## src/rtl/neuron_pkg.sv

```systemverilog
// neuron_pkg: shared definitions for the neuron load/compute sequencer.
//   - sel_e    : command codes carried on sel
//   - state_e  : compute FSM states
//   - widths   : byte, product and accumulator widths; load lengths
//   - relu_sat : clamp a signed accumulator to an unsigned 8-bit output
package neuron_pkg;

  localparam int W_BYTE    = 8;
  localparam int PROD_W    = 17;  // signed 8b x unsigned 8b
  localparam int ACC_W     = 19;  // four products without overflow
  localparam int W_NIBBLES = 8;   // 4 weight bytes
  localparam int D_NIBBLES = 32;  // 16 data bytes

  typedef enum logic [1:0] {
    SEL_CLR   = 2'b00,
    SEL_LDW   = 2'b01,
    SEL_LDD   = 2'b10,
    SEL_START = 2'b11
  } sel_e;

  typedef enum logic [1:0] {
    IDLE,
    MAC,
    EMIT
  } state_e;

  // Negative -> 0, anything above 255 -> 255, else the low byte.
  function automatic logic [W_BYTE-1:0] relu_sat(input logic signed [ACC_W-1:0] a);
    if (a[ACC_W-1])
      return '0;
    else if (|a[ACC_W-2:W_BYTE])
      return '1;
    else
      return a[W_BYTE-1:0];
  endfunction

endpackage

```

## src/rtl/neuron_mac.sv

```systemverilog
// neuron_mac: signed-weight x unsigned-sample multiply-accumulate.
//   clk, rst : clock, synchronous active-high reset
//   clr      : zero the accumulator (wins over en)
//   en       : add w*x into the accumulator this cycle
//   w        : signed 8-bit weight
//   x        : unsigned 8-bit sample
//   sum_sat  : ReLU/saturated value of (acc + w*x), i.e. what the
//              accumulator holds after this cycle's add
module neuron_mac
  import neuron_pkg::*;
(
  input  logic              clk,
  input  logic              rst,
  input  logic              clr,
  input  logic              en,
  input  logic [W_BYTE-1:0] w,
  input  logic [W_BYTE-1:0] x,
  output logic [W_BYTE-1:0] sum_sat
);

  logic signed [ACC_W-1:0]  acc;
  logic signed [PROD_W-1:0] w_ext;
  logic signed [PROD_W-1:0] x_ext;
  logic signed [PROD_W-1:0] prod;
  logic signed [ACC_W-1:0]  sum;

  // Weight is sign-extended, sample zero-extended, so the multiply is
  // effectively signed x unsigned in a signed 17-bit container.
  assign w_ext   = {{(PROD_W-W_BYTE){w[W_BYTE-1]}}, w};
  assign x_ext   = {{(PROD_W-W_BYTE){1'b0}}, x};
  assign prod    = w_ext * x_ext;
  assign sum     = acc + ACC_W'(prod);
  assign sum_sat = relu_sat(sum);

  // NOTE: clocked state is always written with <= so every register
  // samples the pre-edge values of its neighbours, regardless of order.
  always_ff @(posedge clk) begin
    if (rst || clr)
      acc <= '0;
    else if (en)
      acc <= sum;
  end

endmodule

```

## src/rtl/neuron_seq.sv

```systemverilog
// neuron_seq: nibble loader and MAC scheduler for the tiny neuron.
//   clk, rst      : clock, synchronous active-high reset
//   nib_in        : 4-bit load payload
//   sel           : 00 clear, 01 load weight nibble, 10 load data nibble, 11 start
//   cmd_valid     : qualifies sel/nib_in for one cycle
//   weights       : 4 x signed byte, first nibble loaded lands in [31:28]
//   data          : 16 x unsigned byte, first nibble loaded lands in [127:124]
//   w_full/d_full : load of the respective register is complete
//   busy          : compute in progress
//   result        : last neuron output (held between strobes)
//   result_valid  : one-cycle strobe per result
//   result_last   : accompanies the fourth strobe
//   err           : sticky command error, cleared only by clear or reset
module neuron_seq
  import neuron_pkg::*;
(
  input  logic                      clk,
  input  logic                      rst,
  input  logic [3:0]                nib_in,
  input  logic [1:0]                sel,
  input  logic                      cmd_valid,
  output logic [4*W_BYTE-1:0]       weights,
  output logic [16*W_BYTE-1:0]      data,
  output logic                      w_full,
  output logic                      d_full,
  output logic                      busy,
  output logic [W_BYTE-1:0]         result,
  output logic                      result_valid,
  output logic                      result_last,
  output logic                      err
);

  localparam int WC_W = $clog2(W_NIBBLES + 1);
  localparam int DC_W = $clog2(D_NIBBLES + 1);

  sel_e            cmd;
  state_e          state, state_nxt;
  logic [WC_W-1:0] w_cnt;
  logic [DC_W-1:0] d_cnt;
  logic [1:0]      s_idx;   // sample 0..3
  logic [1:0]      k_idx;   // tap 0..3
  logic            start_ok;
  logic            mac_clr;
  logic            mac_en;
  logic [4:0]      w_off;
  logic [6:0]      d_off;
  logic [W_BYTE-1:0] w_byte;
  logic [W_BYTE-1:0] x_byte;
  logic [W_BYTE-1:0] sum_sat;

  assign cmd      = sel_e'(sel);
  assign w_full   = (w_cnt == WC_W'(W_NIBBLES));
  assign d_full   = (d_cnt == DC_W'(D_NIBBLES));
  assign busy     = (state != IDLE);
  assign start_ok = cmd_valid && (state == IDLE) && (cmd == SEL_START) && w_full && d_full;

  // Byte 0 sits in the top bits, so the bit offset is (last_index - i) * 8;
  // inverting the index gives last_index - i without a subtractor.
  assign w_off  = {~k_idx, 3'b000};
  assign d_off  = {~{s_idx, k_idx}, 3'b000};
  assign w_byte = weights[w_off +: W_BYTE];
  assign x_byte = data[d_off +: W_BYTE];

  assign mac_clr = start_ok || (state == EMIT);
  assign mac_en  = (state == MAC);

  neuron_mac u_mac (
    .clk     (clk),
    .rst     (rst),
    .clr     (mac_clr),
    .en      (mac_en),
    .w       (w_byte),
    .x       (x_byte),
    .sum_sat (sum_sat)
  );

  always_ff @(posedge clk) begin
    if (rst)
      state <= IDLE;
    else
      state <= state_nxt;
  end

  // NOTE: the default assignment first means every path assigns
  // state_nxt, so no latch is inferred.
  always_comb begin
    state_nxt = state;
    unique case (state)
      IDLE: if (start_ok) state_nxt = MAC;
      MAC:  if (k_idx == 2'd3) state_nxt = EMIT;
      EMIT: state_nxt = (s_idx == 2'd3) ? IDLE : MAC;
      default: state_nxt = IDLE;
    endcase
  end

  // Load/clear handling and command error tracking.
  always_ff @(posedge clk) begin
    if (rst) begin
      weights <= '0;
      data    <= '0;
      w_cnt   <= '0;
      d_cnt   <= '0;
      err     <= 1'b0;
    end else if (cmd_valid) begin
      if (state != IDLE) begin
        err <= 1'b1;
      end else begin
        unique case (cmd)
          SEL_CLR: begin
            weights <= '0;
            data    <= '0;
            w_cnt   <= '0;
            d_cnt   <= '0;
            err     <= 1'b0;
          end
          SEL_LDW: begin
            if (w_full) begin
              err <= 1'b1;
            end else begin
              weights <= {weights[4*W_BYTE-5:0], nib_in};
              w_cnt   <= w_cnt + 1'b1;
            end
          end
          SEL_LDD: begin
            if (d_full) begin
              err <= 1'b1;
            end else begin
              data  <= {data[16*W_BYTE-5:0], nib_in};
              d_cnt <= d_cnt + 1'b1;
            end
          end
          SEL_START: begin
            if (!(w_full && d_full)) err <= 1'b1;
          end
          default: ;
        endcase
      end
    end
  end

  // Sample/tap indices and result register. The result is captured on
  // the edge that ends the fourth MAC cycle, so it and its strobe are
  // visible during the EMIT cycle.
  always_ff @(posedge clk) begin
    if (rst) begin
      s_idx        <= '0;
      k_idx        <= '0;
      result       <= '0;
      result_valid <= 1'b0;
      result_last  <= 1'b0;
    end else begin
      result_valid <= 1'b0;
      result_last  <= 1'b0;
      if (start_ok) begin
        s_idx <= '0;
        k_idx <= '0;
      end else if (state == MAC) begin
        k_idx <= k_idx + 1'b1;
        if (k_idx == 2'd3) begin
          result       <= sum_sat;
          result_valid <= 1'b1;
          result_last  <= (s_idx == 2'd3);
        end
      end else if (state == EMIT) begin
        k_idx <= '0;
        s_idx <= s_idx + 1'b1;
      end
    end
  end

endmodule

```

## config.mk

```make
export PLATFORM = asap7
export DESIGN_NAME = neuron_seq
export DESIGN_NICKNAME = d
export VERILOG_FILES = /design/src/rtl/neuron_pkg.sv /design/src/rtl/neuron_mac.sv /design/src/rtl/neuron_seq.sv
export SDC_FILE = /design/constraint.sdc
export NUM_CORES = 1
export LEC_CHECK = 0
export ABC_AREA = 1
export BUFFER_PORTS_ARGS = -buffer_cell BUFx4_ASAP7_75t_R
export CORE_MARGIN = 2.5
export CORE_UTILIZATION = 45
export CORNER = TC
export CTS_CLUSTER_SIZE = 8
export DETAILED_ROUTE_END_ITERATION = 16
export PLACE_DENSITY = 0.77
export SYNTH_ARGS = -nofsm -noshare
export SYNTH_HDL_FRONTEND = slang
export SYNTH_SLANG_ARGS = --single-unit
export TNS_END_PERCENT = 10
```

## constraint.sdc

```tcl
# times in ps, capacitances in fF
create_clock -name clk -period 1516 [get_ports clk]
set_input_delay 151.6 -clock clk [delete_from_list [all_inputs] [get_ports clk]]
set_output_delay 151.6 -clock clk [all_outputs]
set_load 3 [all_outputs]
```

==> results of run 1 <==
==> layout make-up <==
cell class | count | area share (%)
Clock buffer | 42 | 2.69
Clock inverter | 1 | 0.0338
Inverter | 314 | 6.48
Multi-Input combinational cell | 1036 | 51.7
Sequential cell | 206 | 27.9
Tap cell | 152 | 2.06
Timing Repair Buffer | 190 | 9.13
==> worst max-delay path: cells and delay by family (launching register included) <==
family	cells	cell delay [ps]
compound gates	11	261
flops	1	124
simple gates	8	170
xor+xnor	3	114
buf+inv	9	260
fa+ha+maj	5	246
==> metal layers <==
metal  global-route usage (%)  wire length [um]  share of wire, %  up-vias
M1                          -                 -                 -     5585
M2                       16.8              1520                31     8080
M3                       18.7              2570                53      998
M4                       3.12               573                12      192
M5                       2.19               203               4.2        0
M6                          0                 0                 0        0
M7                          0                 0                 0        -
==> Yosys cell counts, drive strengths merged, types with 29 or more instances <==
cell type,count,share of area (%)
AND2,206,9.3
NAND2,93,4.3
AND3,29,1.3
AO32,162,9.7
NOR2,111,5.2
AO21,160,7.2
BUF,111,4.5
INV,314,7.2
DFFHQN,206,31
AOI21,68,4.1
XOR2,47,3.9
OAI21,39,2.3
FA,49,5.1
==> logic make-up after synthesis <==
logic type / Yosys count / synth area share (%)
AO/OA/AOI/OAI: 467 / 25.8
XOR/XNOR: 53 / 4.37
adder cells (fa/ha/maj): 51 / 5.28
buffers and inverters: 425 / 11.7
flip-flops: 206 / 30.9
AND/OR/NAND/NOR: 465 / 22.0
==> layout by cell type (no fill, tap or decap), types with 2 or more instances in the layout <==
cell,netlist,final
BUFx4,0,185
INVx1,302,301
OA22x2,5,5
NOR2x2,8,8
AOI21x1,68,68
NOR3x1,3,3
INVx2,11,10
MAJx2,2,2
OAI21x1,39,39
DFFHQNx2,0,2
NOR2x1,103,103
OR3x1,8,8
AO32x1,162,162
NAND3x1,11,11
OA21x2,12,12
BUFx8,0,26
BUFx2,99,13
BUFx3,4,6
NAND2x2,4,4
AND3x1,29,29
OA211x2,15,15
FAx1,49,49
AND2x2,205,205
AOI211x1,2,2
XNOR2x2,6,6
XOR2x2,47,47
DFFHQNx1,206,204
NAND2x1,89,89
INVx3,0,3
AO21x1,160,160
==> through the flow <==
| step | setup slack (ps) | hold WS [ps] |
|---|---|---|
| 2_1_floorplan | 413 | 51.6 |
| 3_3_place_gp | 291 | 53.5 |
| 3_5_place_dp | 270 | 54.5 |
| 4_1_cts | 273 | 55.3 |
| 5_1_grt | 216 | 57.7 |
| 6_report | 254 | 55.3 |
==> registers in the layout (all words and copies together), names as in the netlist <==
| signal | count |
|---|---|
| data | 128 |
| weights | 32 |
| u_mac.acc | 19 |
| result | 8 |
| d_cnt | 6 |
| w_cnt | 4 |
| k_idx | 2 |
| s_idx | 2 |
| state | 2 |
| err | 1 |
| result_last | 1 |
| result_valid | 1 |
==> power by group <==
group / switching, W / internal (W) / total [W]
clock network: 0.0000574 / 0.0000697 / 0.000127
logic: 0.00000918 / 0.00000291 / 0.0000123
registers: 0.000000399 / 0.000162 / 0.000163
==> final timing paths <==
kind                 start         to  slack (ps)  cells after the start
hold reg to reg        err        err          55                      1
hold / removal         err        err          55                      1
setup reg to reg  k_idx[0]  result[0]         254                     36
setup / recovery  k_idx[0]  result[0]         254                     36
==> impl_results.md, run 1 <==
* Status: complete, no violations
* Design area at approximately 220 sq um
* Post-CTS Hold Buffers at 0
* Cell variety after synth at 39
* CTS buffer count at 29
* Most common cell on crit path: INVx1
* PD cells at around 1400 mW/mm^2
* Finished Layout Cells at 1941
* Post-route minimum period at roughly 1300 ps
* Port Buffers at 182
* Placed wire-length estimate at between 3000 and 4000 um
* Area grow syn2layout at 10.9%
* WP data arrival at between 1000 and 1500 ps
* Total Power at 0.000302 W
* Pins Over Slew Limit at 0
* Layout cell share with drive strength beyond 1 at slightly above 30%
* CTS Buffer Depth at 3
* Max incr delay on CP at approximately 120 ps
* Post-route antenna net violation count at 0
* CTS tree: built
* Ports at 183
* Relative slew slack at between 10% and 20%
* Unrepaired setup endpoints after global routing: no
* Final GP Congestion at 0.594
* Main synth FF type: DFFHQNx1
* Critical Path RT at 1603 ps
* DR pass1 iterations at 7
* Post-DP Area at 209 sq um
* Crit path kind: reg -> reg
* Post-Route WL at ~4900 um
* Final core occ at ~51%
* Drt drc at 0
* TNS Setup at 0 ps
* Sequential cell area at 60.1 sq um
* Multi-input logic area at approximately 110 sq um
* Worst setup EP type: flip-flop
* Post-CTS setup buffer count at 0
* Slowest-stage cell, CP: DFFHQNx2
* # resized after CTS at 0
* Initial Util at between 40% and 50%
* Final setup viols at 0
* Routed vias at 14900
* Clock skew at roughly 9.3 ps
* DRT iter0 DRCs at between 400 and 500
* Avg WL per Cell at ~2.5 um
* Hold Violations, Final at 0
* # fillers at 2097
* Die area at 665 sq um
* Vias in the first global route at ~14000
* Total clock sinks at roughly 210
* Core area at around 430 sq um
* Largest net degree at the start of global routing at between 150 and 200
* GRT Total Usage at under 10%
* Max-cap viol count at 0
* Register area share after synthesis at 30.9%
* Routed vias/inst at about 7.7
* Synth warn at 1
* Hold crit path type: reg -> reg
* Synthesized Nets at between 1500 and 2000
* First-pass GRT wire length at between 7000 and 8000 um
* CP startpoint kind: flip-flop
* NumNets Final at 1835
* Placed cells at about 1900
* Worst Path Max Fanout at between 60 and 70
* Reg clk slew, reported paths at roughly 15 ps
* Fmax at a little under 0.8 GHz
* CTS root buffer: BUFx4
* Cell Area, Synth at about 200 sq um
* Period utilisation layout at 83.3%
* Static Leak at about 240 nW
* H-tree levels at 1
* DIE WIDTH at approximately 26 um
* Async set or reset register ratio after synthesis at 0%
* VDD IR max at between 0.0005 and 0.0006 V
* Tightest Pin Transition at roughly 290 ps
* GRT Residual Overflow at 0
* Rows at 76
* Synthesized area per cell at ~0.12 sq um
* Die Y at about 26 um
* Ant. Diodes at 0
* Worst-Skew Late Latency at 102 ps
* Synth Register Bits at between 200 and 250
* Gate Count Post-Synth at 1667
(Power assumes the default switching activity.)
==> run 2, diff against run 1 <==
--- a/config.mk
+++ b/config.mk
@@ -12,7 +12,7 @@
 export CORNER = TC
 export CTS_CLUSTER_SIZE = 8
 export DETAILED_ROUTE_END_ITERATION = 16
-export PLACE_DENSITY = 0.77
+export PLACE_DENSITY = 0.79
 export SYNTH_ARGS = -nofsm -noshare
 export SYNTH_HDL_FRONTEND = slang
 export SYNTH_SLANG_ARGS = --single-unit
==> constraint.sdc (replaced) <==
# times in ps, capacitances in fF
create_clock -name clk -period 1120 [get_ports clk]
set_input_delay 112 -clock clk [delete_from_list [all_inputs] [get_ports clk]]
set_output_delay 112 -clock clk [all_outputs]
set_load 3 [all_outputs]
==> run 2 against run 1 <==
Net effect:
- clock power rose by 35%
- global-route usage about the same
- die area unchanged
- largest cell class unchanged
- hold slack got worse by 13 ps
- final area up 0.49%
- largest power group unchanged
==> impl_results.md, run 2 (same netlist as run 1, synthesis figures left out) <==
* Combinational power share at 4.0% (about the same)
* Final core occ at 50.9% (+0.25 points)
* Unrepaired setup endpoints after global routing: no
* Placed wire-length estimate at 3720 um (+1.6%)
* Final GP Congestion at 0.600 (+0.96%)
* Ant. Diodes at 0 (unchanged)
* Status: complete, no violations
* WP data arrival at 1171 ps (-179 ps)
* Pins Over Slew Limit at 0 (unchanged)
* DRT iter0 DRCs at 477 (+1.9%)
* CTS root buffer: BUFx4
* Worst reg2reg setup slack at 36 ps (-218 ps)
* DR pass1 iterations at 5 (-2)
* Core area at 426 sq um (unchanged)
* Routed vias/inst at 7.59 (-0.84%)
* Total clock sinks at 206 (unchanged)
* Total Power at 0.000409 W (+35%)
* CP startpoint kind: flip-flop
* Drt drc at 0 (unchanged)
* Critical Path RT at 1207 ps (-396 ps)
* H-tree levels at 1 (unchanged)
* Largest register FFs at 128 (unchanged)
* # fillers at 2114 (+0.81%)
* Initial Util at 45.7% (unchanged)
* Fmax at 0.923 GHz (+16%)
* Worst-Skew Late Latency at 103 ps (about the same)
* VDD IR max at 0.000715 V (+35%)
* Placed cells at 1903 (+0.32%)
* First-pass GRT wire length at 7420 um (+0.16%)
* NumNets Final at 1842 (+0.38%)
* DIE WIDTH at 25.8 um (unchanged)
* PD cells at 1890 mW/mm^2 (+35%)
* Max incr delay on CP at 111 ps (-13 ps)
* Post-Route WL at 4840 um (-0.51%)
* Worst Path Max Fanout at 73 (+11%)
* Max-cap viol count at 0 (unchanged)
* Period utilisation layout at 96.8% (+13 points)
* Die area at 665 sq um (unchanged)
* TNS Setup at 0 ps (unchanged)
* Largest net degree at the start of global routing at 166 (unchanged)
* Avg WL per Cell at 2.49 um (-0.87%)
* Relative slew slack at 4.30% (-6.5 points)
* Static Leak at 242 nW (+1.2%)
* Psw at 0.0000903 W (+35%)
* Top Registers: data: 128 flops, weights: 32 flops, u_mac.acc: 19 flops
* GRT Residual Overflow at 0 (unchanged)
* Port Buffers at 182 (unchanged)
* CTS tree: built
* Reg clk slew, reported paths at 16 ps (about the same)
* Vias in the first global route at 13400 (-0.86%)
* Post-route minimum period at 1084 ps (-178 ps)
* Post-route antenna net violation count at 0 (unchanged)
* Slowest-stage cell, CP: FAx1
* Finished Layout Cells at 1948 (+0.36%)
* Int Pwr at 0.000319 W (+36%)
* Area grow syn2layout at 11.5%
* Reg power frac at 53.8% (about the same)
* Final setup viols at 0 (unchanged)
* Die Y at 25.8 um (unchanged)
* Reg with most FFs: data
* Tightest Pin Transition at 306 ps (+20.8 ps)
* Clock skew at 9.44 ps (+0.116 ps)
* Multi-input logic area at 112 sq um (unchanged)
* Hold Violations, Final at 0 (unchanged)
* Worst setup EP type: flip-flop
* Crit path kind: reg -> reg
* Most common cell on crit path: FAx1
* Switching part of the total power at 22.1% (-0.12 points)
* Clock share of power at 42.1% (about the same)
* Layout cell share with drive strength beyond 1 at 31.4% (+0.32 points)
* CTS buffer count at 29 (unchanged)
* Most common cell after layout, fill and taps aside: INVx1
* Post-CTS Hold Buffers at 0 (unchanged)
* Hold crit path type: in -> reg
* Rows at 76 (unchanged)
* Most frequent cells in the layout: 300 x INVx1, 205 x AND2x2, 204 x DFFHQNx1
* Routed vias at 14800 (-0.48%)
* Sequential cell area at 60.1 sq um (unchanged)
* CTS Buffer Depth at 3 (unchanged)
* GRT Total Usage at 8.45% (about the same)
* Ports at 183 (unchanged)
run 2: cell types whose count changed in the layout (fill, tap and decap cells not counted):
cell / before / now
BUFx6f: 1 / 6
BUFx8: 26 / 27
BUFx3: 6 / 7
INVx1: 301 / 300
BUFx2: 13 / 12
BUFx4f: 0 / 1
INVx2: 10 / 11
run 2: power by group through the flow:
stage                     logic (W)  registers (W)  clock network, W
after floorplan           0.0000148       0.000227                 0
after global placement    0.0000158       0.000227                 0
after detailed placement  0.0000158       0.000227                 0
after CTS                 0.0000158       0.000220          0.000173
after global routing      0.0000172       0.000220          0.000181
final                     0.0000165       0.000220          0.000172
run 2: repair_timing:
| item | in CTS | in global routing |
|---|---|---|
| gates resized for setup | 0 | 2 |
| endpoints found under the setup margin | 0 | 8 |
| setup buffers | 0 | 1 |
run 2: through the flow:
step | area (sq um) | hold slack [ps] | setup slack, ps
3_3_place_gp | 210 | 53.7 | 61.1
3_5_place_dp | 210 | 53.2 | 44.0
4_1_cts | 216 | 37.9 | 45.1
2_1_floorplan | 194 | 51.6 | 17.3
6_report | 217 | 42.0 | 36.4
5_1_grt | 217 | 36.1 | 2.32
run 2: final cells by class:
class	instances	share of cell area, %
Inverter	314	6.46
Clock inverter	1	0.0336
Timing Repair Buffer	197	9.54
Sequential cell	206	27.7
Tap cell	152	2.05
Clock buffer	42	2.70
Multi-Input combinational cell	1036	51.5
run 2: critical path, delay by kind of cell, from the launching register on:
family	cells	cell delay [ps]
AO/OA/AOI/OAI	11	253
adder cells (fa/ha/maj)	6	392
buffers and inverters	6	143
flip-flops	1	65
AND/OR/NAND/NOR	8	166
run 2: final timing paths:
kind,from,depth (start not counted),end
worst max-delay path,k_idx[0],31,result[5]
worst min-delay path,rst,2,result[0]
worst max register to register,k_idx[0],31,result[5]
worst min register to register,err,1,err
run 2: layer usage:
metal  global-route usage [%]  vias up  wire length, um
M7                          0        -                0
M3                       18.8      999             2610
M2                       16.9     8014             1500
M6                          0        0                0
M5                       1.58        0              145
M4                       3.37      172              587
M1                          -     5598                -
==> run 3, diff against run 2 <==
--- a/config.mk
+++ b/config.mk
@@ -12,6 +12,7 @@
 export CORNER = TC
 export CTS_CLUSTER_SIZE = 8
 export DETAILED_ROUTE_END_ITERATION = 16
+export MAX_ROUTING_LAYER = M5
 export PLACE_DENSITY = 0.79
 export SYNTH_ARGS = -nofsm -noshare
 export SYNTH_HDL_FRONTEND = slang
==> run 3 against run 2 <==
Net effect:
- clock skew is 1.4 ps lower
- final area hardly changed
- worst setup slack lost 4.9 ps
- first-iteration DRC count rose by 5.9%
- maximum frequency is 0.45% lower
- non-clock buffer count unchanged
- highest routed layer unchanged
==> impl_results.md, run 3 (same netlist as run 1, synthesis figures left out) <==
* Status: complete, no violations
* Crit path kind: reg -> reg
* Fmax at 0.919 GHz (-0.45%)
* Most frequent cells in the layout: 300 x INVx1, 205 x AND2x2, 204 x DFFHQNx1
* CTS buffer count at 29 (unchanged)
* VDD IR max at 0.000750 V (+4.9%)
* Most common cell on crit path: INVx1
* Initial Util at 45.7% (unchanged)
* GRT Total Usage at 11.0% (+2.6 points)
* Hold crit path type: in -> reg
* Final setup viols at 0 (unchanged)
* PD cells at 1890 mW/mm^2 (-0.11%)
* Max incr delay on CP at 67 ps (-44 ps)
* Largest net degree at the start of global routing at 166 (unchanged)
* CTS tree: built
* Period utilisation layout at 97.2% (+0.44 points)
* Drt drc at 0 (unchanged)
* Avg WL per Cell at 2.51 um (+1.2%)
* Largest register FFs at 128 (unchanged)
* Total clock sinks at 206 (unchanged)
* Post-route minimum period at 1089 ps (+4.88 ps)
* H-tree levels at 1 (unchanged)
* Finished Layout Cells at 1948 (unchanged)
* Unrepaired setup endpoints after global routing: no
* Relative slew slack at 9.36% (+5.1 points)
* Static Leak at 242 nW (about the same)
* Ant. Diodes at 0 (unchanged)
* Worst-Skew Late Latency at 102 ps (about the same)
* Vias in the first global route at 13800 (+2.3%)
* Post-route antenna net violation count at 0 (unchanged)
* CP startpoint kind: flip-flop
* Slowest-stage cell, CP: DFFHQNx2
* Ports at 183 (unchanged)
* WP data arrival at 1173 ps (+2 ps)
* Reg with most FFs: data
* CTS Buffer Depth at 3 (unchanged)
* CTS root buffer: BUFx4
* Placed wire-length estimate at 3720 um (about the same)
* DIE WIDTH at 25.8 um (unchanged)
* Die area at 665 sq um (unchanged)
* Routed vias/inst at 7.71 (+1.6%)
* Buffers & Inverters on Critical Path at 9 (+3)
* First-pass GRT wire length at 7460 um (+0.61%)
* Routed vias at 15000 (+1.6%)
* Post-Route WL at 4900 um (+1.2%)
* GRT Residual Overflow at 0 (unchanged)
* DRT iter0 DRCs at 505 (+5.9%)
* Hold Violations, Final at 0 (unchanged)
* Reg clk slew, reported paths at 14 ps (-2 ps)
* Port Buffers at 182 (unchanged)
* Placed cells at 1903 (unchanged)
* Top Registers: data: 128 flops, weights: 32 flops, u_mac.acc: 19 flops
* Worst Path Max Fanout at 73 (unchanged)
* Worst setup EP type: flip-flop
* Most common cell after layout, fill and taps aside: INVx1
* Worst Setup Slack, final at 31.5 ps (-4.88 ps)
* Pins Over Slew Limit at 0 (unchanged)
* Die Y at 25.8 um (unchanged)
* Area grow syn2layout at 11.5% (about the same)
* Max-cap viol count at 0 (unchanged)
* Clock skew at 8.07 ps (-1.37 ps)
* NumNets Final at 1842 (unchanged)
* Rows at 76 (unchanged)
* Setup WS pre-CTS at 45.2 ps (+1.20 ps)
* Layout cell share with drive strength beyond 1 at 31.4% (unchanged)
* Family with the most delay on the worst path: adder cells
* TNS Setup at 0 ps (unchanged)
* Critical Path RT at 1204 ps (-3 ps)
* Final GP Congestion at 0.667 (+11%)
* Tightest Pin Transition at 290 ps (-16.2 ps)
* Core area at 426 sq um (unchanged)
* DR pass1 iterations at 6 (+1)
[run 3: cell count changes in the layout (fill, tap and decap cells not counted)]
cell	change
BUFx2	+1
BUFx4f	-1
BUFx10	+1
BUFx8	-1
[run 3: through the flow]
step | power (W) | cell area [sq um] | hold slack (ps) | utilization [%]
after detailed placement | 0.000243 | 210 | 55.3 | 49.4
after floorplan | 0.000242 | 194 | 51.6 | -
after global routing | 0.000418 | 217 | 37.6 | 50.9
after global placement | 0.000243 | 210 | 53.5 | 49.4
final | 0.000409 | 217 | 44.3 | 50.9
after CTS | 0.000409 | 216 | 39.9 | 50.8
[run 3: path summary, 6_finish.rpt]
kind / start / to / slack [ps] / cells after the start
min reg2reg: err / err / 56 / 1
max: k_idx[0] / result[3] / 31 / 36
max reg2reg: k_idx[0] / result[3] / 31 / 36
min: rst / result[7] / 44 / 2
[run 3: layout make-up]
cell class              instances  area, sq um
fillers                      2109          209
multi-input cells            1036          112
flip-flops and latches        206         60.1
repair buffers                197         20.7
inverters                     314         14.0
clock buffers                  42         5.80
well taps                     152         4.43
clock inverters                 1       0.0729
[run 3: timing repair]
| action | 4_1_cts | 5_1_grt |
|---|---|---|
| setup endpoints to repair | 0 | 8 |
| gates resized for setup | 0 | 1 |
| hold buffers | 0 | 0 |
| setup buffers | 0 | 1 |
[run 3: metal layers]
metal  routed length (um)  track usage (%)  vias to the layer above
M7                      0                -                        -
M6                      0                -                        0
M4                    566             3.16                      189
M5                    153             1.62                        0
M1                      -                -                     5600
M2                   1550             16.9                     8185
M3                   2630             19.1                     1043
[run 3: report_power, final]
| group | switching (W) | internal [W] |
|---|---|---|
| clock network | 0.0000776 | 0.0000943 |
| logic | 0.0000124 | 0.00000399 |
| registers | 0.000000537 | 0.000220 |
| total | 0.0000906 | 0.000318 |
